`src/rtl/timer_compare_unit.sv`:
```
// Tick-driven compare timer: WIDTH-bit counter, compare match, one-shot mode, W1C status, level irq.
// Defining TIMER_CAPTURE_EN adds the cap_in port with a synchronised input-capture register.
module timer_compare_unit #(
    parameter int unsigned WIDTH = 32
) (
    input  logic        clk,
    input  logic        rst,
    input  logic        tick,
    input  logic [4:0]  bus_addr,
    input  logic [31:0] bus_wdata,
    input  logic        bus_we,
    input  logic        bus_re,
    output logic [31:0] bus_rdata,
    output logic        irq
`ifdef TIMER_CAPTURE_EN
    ,
    input  logic        cap_in
`endif
);

    localparam logic [4:0] ADDR_CTRL    = 5'h00;
    localparam logic [4:0] ADDR_COUNT   = 5'h04;
    localparam logic [4:0] ADDR_CMP     = 5'h08;
    localparam logic [4:0] ADDR_STATUS  = 5'h0C;
    localparam logic [4:0] ADDR_CAPTURE = 5'h10;

    localparam logic [1:0] ST_IDLE = 2'd0;
    localparam logic [1:0] ST_RUN  = 2'd1;
    localparam logic [1:0] ST_STOP = 2'd2;

    localparam logic [WIDTH-1:0] COUNT_ONE = {{(WIDTH-1){1'b0}}, 1'b1};

    logic [2:0]       r_ctrl;
    logic [WIDTH-1:0] r_count;
    logic [WIDTH-1:0] r_cmp;
    logic             r_match;
    logic             r_done;
    logic [1:0]       r_state;
    logic [31:0]      r_rdata;

    logic [2:0]       w_ctrl_d;
    logic [WIDTH-1:0] w_count_d;
    logic             w_match_d;
    logic             w_done_d;
    logic [1:0]       w_state_d;
    logic [31:0]      w_rdata_d;

    logic             w_wr_ctrl;
    logic             w_wr_count;
    logic             w_wr_cmp;
    logic             w_wr_status;
    logic [2:0]       w_clr;
    logic             w_run_tick;
    logic             w_hit;
    logic             w_match_set;
    logic             w_done_set;

    logic             w_cap_flag;
    logic [WIDTH-1:0] w_capture_val;

    logic [31:0]      w_count_ext;
    logic [31:0]      w_cmp_ext;
    logic [31:0]      w_capture_ext;
    logic             w_unused_wdata;

    assign w_wr_ctrl   = bus_we && (bus_addr == ADDR_CTRL);
    assign w_wr_count  = bus_we && (bus_addr == ADDR_COUNT);
    assign w_wr_cmp    = bus_we && (bus_addr == ADDR_CMP);
    assign w_wr_status = bus_we && (bus_addr == ADDR_STATUS);
    assign w_clr       = w_wr_status ? bus_wdata[2:0] : 3'b000;

    // A same-cycle COUNT write drops the tick entirely, flags included.
    assign w_run_tick  = (r_state == ST_RUN) && tick && !w_wr_count;
    assign w_hit       = (r_count == r_cmp);
    assign w_match_set = w_run_tick && w_hit;
    assign w_done_set  = w_match_set && r_ctrl[1];

    assign w_unused_wdata = ^{bus_wdata, w_clr};

    always_comb begin
        w_count_d = r_count;
        if (w_wr_count) begin
            w_count_d = bus_wdata[WIDTH-1:0];
        end else if (w_run_tick) begin
            w_count_d = w_hit ? '0 : (r_count + COUNT_ONE);
        end
    end

    // A software CTRL write overrides the hardware EN clear of a one-shot completion.
    always_comb begin
        w_ctrl_d = r_ctrl;
        if (w_wr_ctrl) begin
            w_ctrl_d = bus_wdata[2:0];
        end else if (w_done_set) begin
            w_ctrl_d[0] = 1'b0;
        end
    end

    always_comb begin
        w_state_d = r_state;
        case (r_state)
            ST_IDLE, ST_STOP: begin
                if (w_ctrl_d[0]) begin
                    w_state_d = ST_RUN;
                end
            end
            ST_RUN: begin
                if (!w_ctrl_d[0]) begin
                    w_state_d = w_done_set ? ST_STOP : ST_IDLE;
                end
            end
            default: w_state_d = ST_IDLE;
        endcase
    end

    assign w_match_d = w_match_set | (r_match & ~w_clr[0]);
    assign w_done_d  = w_done_set  | (r_done  & ~w_clr[1]);

    always_ff @(posedge clk or posedge rst) begin
        if (rst) begin
            r_ctrl  <= 3'b000;
            r_count <= '0;
            r_cmp   <= '0;
            r_match <= 1'b0;
            r_done  <= 1'b0;
            r_state <= ST_IDLE;
        end else begin
            r_ctrl  <= w_ctrl_d;
            r_count <= w_count_d;
            if (w_wr_cmp) begin
                r_cmp <= bus_wdata[WIDTH-1:0];
            end
            r_match <= w_match_d;
            r_done  <= w_done_d;
            r_state <= w_state_d;
        end
    end

`ifdef TIMER_CAPTURE_EN
    logic [1:0]       r_cap_sync;
    logic             r_cap_prev;
    logic             r_cap;
    logic [WIDTH-1:0] r_capture;
    logic             w_cap_edge;

    assign w_cap_edge = r_cap_sync[1] & ~r_cap_prev;

    // Captures the pre-tick COUNT, independent of FSM state.
    always_ff @(posedge clk or posedge rst) begin
        if (rst) begin
            r_cap_sync <= 2'b00;
            r_cap_prev <= 1'b0;
            r_cap      <= 1'b0;
            r_capture  <= '0;
        end else begin
            r_cap_sync <= {r_cap_sync[0], cap_in};
            r_cap_prev <= r_cap_sync[1];
            r_cap      <= w_cap_edge | (r_cap & ~w_clr[2]);
            if (w_cap_edge) begin
                r_capture <= r_count;
            end
        end
    end

    assign w_cap_flag    = r_cap;
    assign w_capture_val = r_capture;
`else
    assign w_cap_flag    = 1'b0;
    assign w_capture_val = '0;
`endif

    always_comb begin
        w_count_ext                = '0;
        w_cmp_ext                  = '0;
        w_capture_ext              = '0;
        w_count_ext[WIDTH-1:0]     = r_count;
        w_cmp_ext[WIDTH-1:0]       = r_cmp;
        w_capture_ext[WIDTH-1:0]   = w_capture_val;
    end

    always_comb begin
        w_rdata_d = '0;
        case (bus_addr)
            ADDR_CTRL:    w_rdata_d = {29'd0, r_ctrl};
            ADDR_COUNT:   w_rdata_d = w_count_ext;
            ADDR_CMP:     w_rdata_d = w_cmp_ext;
            ADDR_STATUS:  w_rdata_d = {29'd0, w_cap_flag, r_done, r_match};
            ADDR_CAPTURE: w_rdata_d = w_capture_ext;
            default:      w_rdata_d = '0;
        endcase
    end

    always_ff @(posedge clk or posedge rst) begin
        if (rst) begin
            r_rdata <= '0;
        end else if (bus_re) begin
            r_rdata <= w_rdata_d;
        end
    end

    assign bus_rdata = r_rdata;
    assign irq       = r_ctrl[2] & (r_match | w_cap_flag);

endmodule
```
`config.mk`:
```
export PLATFORM = asap7
export DESIGN_NAME = timer_compare_unit
export DESIGN_NICKNAME = d
export VERILOG_FILES = /design/src/rtl/timer_compare_unit.sv
export SDC_FILE = /design/constraint.sdc
export NUM_CORES = 1
export LEC_CHECK = 0
export CAP_MARGIN = 20
export CORE_ASPECT_RATIO = 1.5
export CORE_MARGIN = 1.5
export CORE_UTILIZATION = 40
export CORNER = BC
export DETAILED_ROUTE_END_ITERATION = 16
export DONT_BUFFER_PORTS = 1
export RECOVER_POWER = 25
export SKIP_LAST_GASP = 1
export SYNTH_ARGS = -nofsm -noshare
export SYNTH_HDL_FRONTEND = slang
export SYNTH_SLANG_ARGS = --single-unit
```
`constraint.sdc`:
```
# times in ps, capacitances in fF
create_clock -name clk -period 498 [get_ports clk]
set_input_delay 99.6 -clock clk [delete_from_list [all_inputs] [get_ports clk]]
set_output_delay 99.6 -clock clk [all_outputs]
set_load 5 [all_outputs]
```
# After elaboration in Yosys (flattened, before gate mapping)
# Cells that the tools add are included.
# word_totals
output_inout_bits	33
reg_bits	103
in_bits	42
elab_cells	49
# classes
add_sub_neg	1
eq_ne	8
bitwise	7
n_reduce_logical	14
muxes	11
# op_table
operator	n
$pmux 32 s4	1
$mux 32	3
$add 32x1->32 const B	1
$eq 32x32->1	1
$eq 5x4->1 const B	2
$logic_and 1x1->1	8
$mux 2	4
$eq 5x3->1 const B	1
$logic_not 5->1	1
$ne 2x2->1 const B	2
$pmux 2 s2	1
$and 1x1->1	3
$eq 2x1->1 const B	1
$eq 2x2->1 const B	1
$logic_not 2->1	1
$mux 1	2
$not 1->1	2
$or 1x1->1	2
$reduce_and 2->1	1
$reduce_bool 2->1	1
$reduce_or 2->1	1
$logic_not 1->1	1

# Depth between registers and ports, before layout
# Gate-level depths: netlist of the first run.
# depth
depth_word	10
mapped_depth	8
ltp_nobuf	6

# Worst setup path after synthesis of the first run
# OpenSTA, ideal clock, no wires.
# synth_timing
kind	input -> register
from	input port bus_addr[1]
to	register r_count[24]
path_buffers	1
stages	7
setup_slack_ps	209.7
t_arrival_ps	273.4
required_time_ps	483.2
setup_time_ps	14.8
path_cell_list	OR4x1 -> OA22x2 -> OR3x1 -> BUFx3 -> OR4x1 -> XOR2x2 -> AO22x1
# synth_between
elab_chain_len	5
elab_cells_between_ends	6
classes_between	eq/ne: 1; mux: 1; reduce/logical: 4
# synth_rtl
element	line_no	text
start, declared	9	input logic [4:0] bus_addr,
$eq 5x3->1 (*)	67	assign w_wr_count = bus_we && (bus_addr == ADDR_COUNT);
$logic_and 1x1->1 (*)	67	
$logic_not 1->1	73	assign w_run_tick = (r_state == ST_RUN) && tick && !w_wr_count;
$logic_and 1x1->1	73	
$reduce_bool 2->1 (no source line)	n/a	
end signal, assigned	129	r_count <= w_count_d;
end, declared	34	logic [WIDTH-1:0] r_count;
# Mark *: on every way between the ends. The rest lies on a longest branch, timed or not.
# A chain may end at the register's enable or synchronous reset.

# Worst setup path in the final report of the first run
# Ends and elaborated chain as after synthesis.

==> run_results.csv, run 1 <==
group,metric,value,unit
cts,clock_path_buffers,2,
placement,port_buffers,0,
timing,setup_slack,179,ps
placement,gp_congestion,0.534,
finish,nFillCells,1093,
synth,syn_area,85.9,sq um
worst_setup_path,crit_arrival,354,ps
drt,vias,5841,
drt,firstDrtPassIters,4,
timing,rsz0062_at_grt,"no",
power,power,919,uW
cts,cts_hold_buf,0,
synth,async_flop_share,1.00,
run_status,violations,"max-capacitance violations, max-slew violations",
timing,final_max_slew_viol_count,62,
drt,drc_errors,0,
global_routing,grt_pass1_vias,5325,
global_routing,grt_max_degree,62,
cts,clock-sinks,103,
worst_setup_path,start_kind,"input port",
timing,setup_viol,0,
worst_setup_path,critPathTopFamily,"simple AND/OR/NAND/NOR gates",
global_routing,groute.usage.overall,0.0763,
die,die_w,15.0,um
cts,clkLatencyLatePin,51,ps
finish,num_antenna_cells,0,
global_routing,grt.overflow.total,0,
synth,ys.flop_type,"DFFASRHQNx1",
cts,cts_buffers,9,
cts,cts_tree,"built",
cts,clkTransAtPathRegs,20,ps
run_status,status,"complete, but fails checks",
power,power_frac_clock,0.187,
worst_setup_path,slowest_stage,"OR3x1",
die,io_pins,75,
die,initial_core_util,0.404,
finish,fin_area,93.4,sq um
cts,clockRootBuffer,"BUFx4",
drt,viasPerCell,7.44,
power,power.internal,604,uW
placement,dp_hpwl,1440,um
drt,wl_per_cell,2.52,um
power,pwr-share-seq,0.477,
cts,cts_resized,0,
worst_setup_path,cp_data_required_time,533,ps
power,p_per_area,9840,mW/mm^2
min_path,hp-class,"flip-flop to flip-flop",
die,die_h,21.0,um
timing,tightest_slew,398,ps
timing,skew,5.20,ps
power,combinationalPowerShare,0.335,
die,core_area,213,sq um
finish,drive_gt1_frac,0.265,
cts,htree_levels,3,
synth,syn_avg_cell_area,0.151,sq um
timing,fmax,3130,MHz
power,p_leak,0.0447,uW
placement,post-place-ws,134,ps
worst_setup_path,crit_top_cell,"OR4x1",
worst_setup_path,path_class,"input port to flip-flop",
synth,yosys.cell_types.count,34,
drt,drt_iter0_drc,144,
timing,min_period,319,ps
finish,layout.nets,690,
die,die_area,314,sq um
timing,period_share,0.641,
synth,ys_seq_area_frac,0.454,
die,num_rows,66,
worst_setup_path,cp_cell_sequence,"OR4x1 -> BUFx3 -> OA22x2 -> OR3x1 -> OR4x1 -> XOR2x2 -> AO22x1",
cts,post-cts-setup-buffer-count,0,
worst_setup_path,cp_max_fo,33,
synth,synth_seq_cells,103,
timing,setup_tns,0,ps
synth,yosys_warnings,1,
worst_setup_path,critPathBufInv,1,
placement,postPlaceCellArea,91.7,sq um
global_routing,grt_first_pass_wirelength,3000,um
drt,drt-total-wl,1980,um
finish,area_growth,8.64,%
timing,hold_viol,0,
worst_setup_path,endpoint_kind,"flip-flop",
power,p_sw,314,uW
power,vdd_drop_max,2.38,mV
timing,maxSlewHeadroom,-0.243,
worst_setup_path,max_stage_delay,54,ps
power,p_sw_frac,0.342,
timing,hold_ws,38.4,ps
drt,postRouteAntennaNets,0,
flow_run,drv_cap,1,
synth,synth_cells,570,
## placed cells by master (no fill, tap or decap), types with 4 or more instances in the layout
cell type,synthesis,routed
OR3x1,47,46
AND5x1,5,5
AOI21x1,30,30
DFFASRHQNx1,103,103
OR2x2,9,9
AO221x1,9,9
TIEHIx1,1,103
NAND2x1,46,46
AO32x1,8,8
AND2x2,8,8
OA21x2,45,45
AO21x1,10,10
BUFx4,0,9
AO22x1,8,8
XOR2x2,12,12
AND3x1,4,4
XNOR2x2,33,33
BUFx2,36,5
AND4x1,11,11
OR4x1,19,19
INVx1,52,52
OAI21x1,9,9
NOR2x1,11,11
OA211x2,33,33
## kinds of logic after synthesis
group,synth area share
flip-flops,0.454
other,0.000509
buffers and inverters,0.0624
AO/OA/AOI/OAI,0.218
XOR/XNOR,0.0840
AND/OR/NAND/NOR,0.181
## final cells by class
type / count / area (sq um) / share of cell area
multi-input combinational: 374 / 41.5 / 0.444
sequential: 103 / 39.0 / 0.418
tie: 103 / 4.51 / 0.0483
tap: 132 / 3.85 / 0.0412
inverter: 52 / 2.27 / 0.0244
clock buffer: 16 / 1.63 / 0.0175
timing repair buffer: 5 / 0.554 / 0.00593
## layer usage
| metal | vias up | global-route usage | wire length, um |
|---|---|---|---|
| M4 | 68 | 0.0260 | 178 |
| M5 | 0 | 0.0340 | 118 |
| M6 | 0 | 0 | 0 |
| M1 | 2067 | - | - |
| M2 | 3374 | 0.149 | 655 |
| M7 | - | 0 | 0 |
| M3 | 332 | 0.163 | 1030 |
## sequential cells by signal, summed over array words and instances (netlist names)
signal     flops
r_done         1
bus_rdata     32
r_count       32
r_state        2
r_ctrl         3
r_cmp         32
r_match        1
## power groups by stage
| stage | combinational [uW] | sequential, uW | clock [uW] |
|---|---|---|---|
| 2_1_floorplan | 295 | 427 | 0 |
| 3_3_place_gp | 304 | 444 | 0 |
| 3_5_place_dp | 307 | 446 | 0 |
| 4_1_cts | 308 | 438 | 174 |
| 5_1_grt | 319 | 443 | 183 |
| 6_report | 308 | 439 | 172 |
## cells in the mapped netlist, types with 3 or more instances
cell type    count  area share
AND2x2           8      0.0081
AND3x1           4      0.0041
AND4x1          11       0.013
AND5x1           5      0.0068
AO21x1          10       0.010
AO221x1          9       0.015
AO22x1           8       0.012
AO22x2           3      0.0051
AO32x1           8       0.011
AOI21x1         30       0.041
BUFx2           36       0.031
DFFASRHQNx1    103        0.45
INVx1           52       0.026
NAND2x1         46       0.047
NOR2x1          11       0.011
OA211x2         33       0.045
OA21x2          45       0.053
OA222x2          3      0.0061
OAI21x1          9       0.012
OR2x2            9      0.0092
OR3x1           47       0.048
OR4x1           19       0.023
XNOR2x2         33       0.062
XOR2x2          12       0.022
## per-stage QoR
stage,utilization,cells
floorplan,-,672
global placement,0.431,769
detailed placement,0.431,769
CTS,0.439,785
global route,0.439,785
finish,0.439,785
## worst paths after layout
path	from	endpoint	slack, ps	depth (start not counted)
setup / recovery	bus_addr[1]	r_count[24]$_DFFE_PP0P_	179	7
hold / removal	bus_rdata[12]$_DFFE_PP0P_	bus_rdata[12]$_DFFE_PP0P_	38	1
setup reg to reg	r_count[0]$_DFFE_PP0P_	r_count[31]$_DFFE_PP0P_	187	6
hold reg to reg	bus_rdata[12]$_DFFE_PP0P_	bus_rdata[12]$_DFFE_PP0P_	38	1
max in group asynchronous	rst	bus_rdata[7]$_DFFE_PP0P_	234	2
min in group asynchronous	rst	bus_rdata[23]$_DFFE_PP0P_	132	1
No activity file was read; power rests on OpenSTA's default activity.
==> run 2: changes to the inputs <==
==> constraint.sdc (replaced) <==
# times in ps, capacitances in fF
create_clock -name clk -period 270 [get_ports clk]
set_input_delay 54 -clock clk [delete_from_list [all_inputs] [get_ports clk]]
set_output_delay 54 -clock clk [all_outputs]
set_load 5 [all_outputs]
==> run 2 against run 1 <==
Net effect:
- die area unchanged
- via count up 4.7%
- non-clock buffer count up 63
- setup slack worse by 160 ps
- cell area up 5.5%
- hold slack worse by 35 ps
- critical path type is now flip-flop to flip-flop
- register-to-register slack worse by 170 ps
- sequential share of layout area down 2.2 points
- the flow now finishes without violations
- cell count up 7.9%
- combinational power up 110%
==> run_results.csv, run 2 (synthesis results as in run 1) <==
group,metric,value,unit
min_path,hp-class,"input port to flip-flop",
flow_run,drv_cap,0,
cts,htree_levels,3,
worst_setup_path,cp_max_fo,8,
cts,post-cts-setup-buffer-count,0,
timing,setup_viol,0,
cts,clkLatencyLatePin,52,ps
power,p_leak,0.0494,uW
drt,postRouteAntennaNets,0,
timing,period_share,0.946,
global_routing,groute.usage.overall,0.0821,
drt,viasPerCell,7.22,
timing,hold_viol,0,
power,vdd_drop_max,4.34,mV
global_routing,grt_max_degree,51,
run_status,status,"finished clean",
finish,area_growth,14.6,%
global_routing,m4_usage,0.0265,
worst_setup_path,slowest_stage,"DFFASRHQNx1",
timing,min_period,255,ps
power,power_frac_clock,0.192,
drt,wl_m2,731,um
timing,setup_slack,14.6,ps
worst_setup_path,cp_data_required_time,317,ps
timing,skew,4.96,ps
worst_setup_path,critPathTopFamily,"simple AND/OR/NAND/NOR gates",
cts,cts_resized,0,
timing,final_max_slew_viol_count,0,
power,power.internal,1160,uW
worst_setup_path,start_kind,"flip-flop",
global_routing,busiest_layer,"M3",
worst_setup_path,max_stage_delay,47,ps
drt,drc_errors,0,
cts,cts_buffers,9,
worst_setup_path,critPathBufInv,1,
drt,vias,6113,
drt,firstDrtPassIters,3,
timing,maxSlewHeadroom,0.452,
power,p_sw_frac,0.342,
die,io_pins,75,
global_routing,grt_first_pass_wirelength,3210,um
cts,clock_path_buffers,2,
die,core_area,213,sq um
finish,fin_area,98.5,sq um
global_routing,grt.overflow.total,0,
global_routing,grt_pass1_vias,5467,
placement,post-place-ws,22.3,ps
placement,gp_congestion,0.561,
timing,rsz0062_at_grt,"no",
timing,fmax,3920,MHz
drt,wl_m4,168,um
finish,drive_gt1_frac,0.329,
power,p_sw,604,uW
cts,clockRootBuffer,"BUFx4",
die,die_w,15.0,um
placement,dp_hpwl,1560,um
die,die_area,314,sq um
cts,cts_hold_buf,9,
finish,num_antenna_cells,0,
finish,layout.nets,753,
cts,clkTransAtPathRegs,23,ps
finish,mostFrequentLayoutCells,"DFFASRHQNx1 (103), TIEHIx1 (103), INVx1 (52), NAND2x1 (46), OR3x1 (46)",
power,combinationalPowerShare,0.366,
finish,nFillCells,1107,
die,num_rows,66,
worst_setup_path,crit_arrival,303,ps
global_routing,use_m3,0.178,
drt,drt-total-wl,2130,um
worst_setup_path,path_class,"flip-flop to flip-flop",
die,initial_core_util,0.404,
cts,cts_tree,"built",
drt,dr_wl_m3,1150,um
drt,drt_iter0_drc,146,
cts,clock-sinks,103,
placement,port_buffers,0,
drt,wl_per_cell,2.51,um
global_routing,grt_use_m2,0.167,
worst_setup_path,endpoint_kind,"flip-flop",
power,p_per_area,17900,mW/mm^2
worst_setup_path,crit_top_cell,"OR4x1",
power,pwr-share-seq,0.442,
placement,postPlaceCellArea,94.5,sq um
timing,tightest_slew,175,ps
timing,setup_tns,0,ps
worst_setup_path,cp_cell_sequence,"OR4x1 -> OR4x1 -> OR4x1 -> BUFx3 -> OA211x2 -> OA21x2 -> AO221x1",
worst_setup_path,r2r_slack,15,ps
die,die_h,21.0,um
-- run 2: cell types whose count changed in the layout (fill, tap and decap cells not counted) --
cell    before  now
BUFx2        5   36
BUFx3        3   31
BUFx12       0    1
INVx3        0    1
INVx4        0    1
-- run 2: worst paths after layout --
| path | startpoint | to | cells past startpoint |
|---|---|---|---|
| setup / recovery | r_count[1]$_DFFE_PP0P_ | r_count[25]$_DFFE_PP0P_ | 7 |
| min in group asynchronous | rst | bus_rdata[24]$_DFFE_PP0P_ | 1 |
| max in group asynchronous | rst | r_count[8]$_DFFE_PP0P_ | 2 |
| hold / removal | bus_wdata[31] | r_cmp[31]$_DFFE_PP0P_ | 1 |
| setup reg to reg | r_count[1]$_DFFE_PP0P_ | r_count[25]$_DFFE_PP0P_ | 7 |
| hold reg to reg | bus_rdata[23]$_DFFE_PP0P_ | bus_rdata[23]$_DFFE_PP0P_ | 1 |
-- run 2: through the flow --
step	utilization	hold slack, ps	power [uW]	instances
3_5_place_dp	0.444	38.6	1430	799
6_report	0.463	3.63	1760	847
2_1_floorplan	-	37.4	1330	672
3_3_place_gp	0.444	38.4	1420	799
5_1_grt	0.463	-0.103	1820	847
4_1_cts	0.456	0.201	1760	823
-- run 2: layer usage --
metal,vias up,share of wire
M6,0,0
M2,3513,0.34
M7,-,0
M1,2192,-
M4,62,0.079
M5,0,0.036
M3,346,0.54
-- run 2: final cells by class --
cell class / instances / area, sq um / share of cell area
multi-input combinational: 374 / 41.5 / 0.421
sequential: 103 / 39.0 / 0.397
timing repair buffer: 68 / 5.55 / 0.0564
tie: 103 / 4.51 / 0.0458
tap: 132 / 3.85 / 0.0391
inverter: 52 / 2.27 / 0.0231
clock buffer: 13 / 1.57 / 0.0160
clock inverter: 2 / 0.160 / 0.00163
-- run 2: power by group through the flow --
| stage | logic (uW) | clock network [uW] | registers [uW] |
|---|---|---|---|
| 2_1_floorplan | 545 | 0 | 787 |
| 3_3_place_gp | 631 | 0 | 792 |
| 3_5_place_dp | 634 | 0 | 795 |
| 4_1_cts | 640 | 343 | 779 |
| 5_1_grt | 671 | 359 | 789 |
| 6_report | 647 | 338 | 780 |
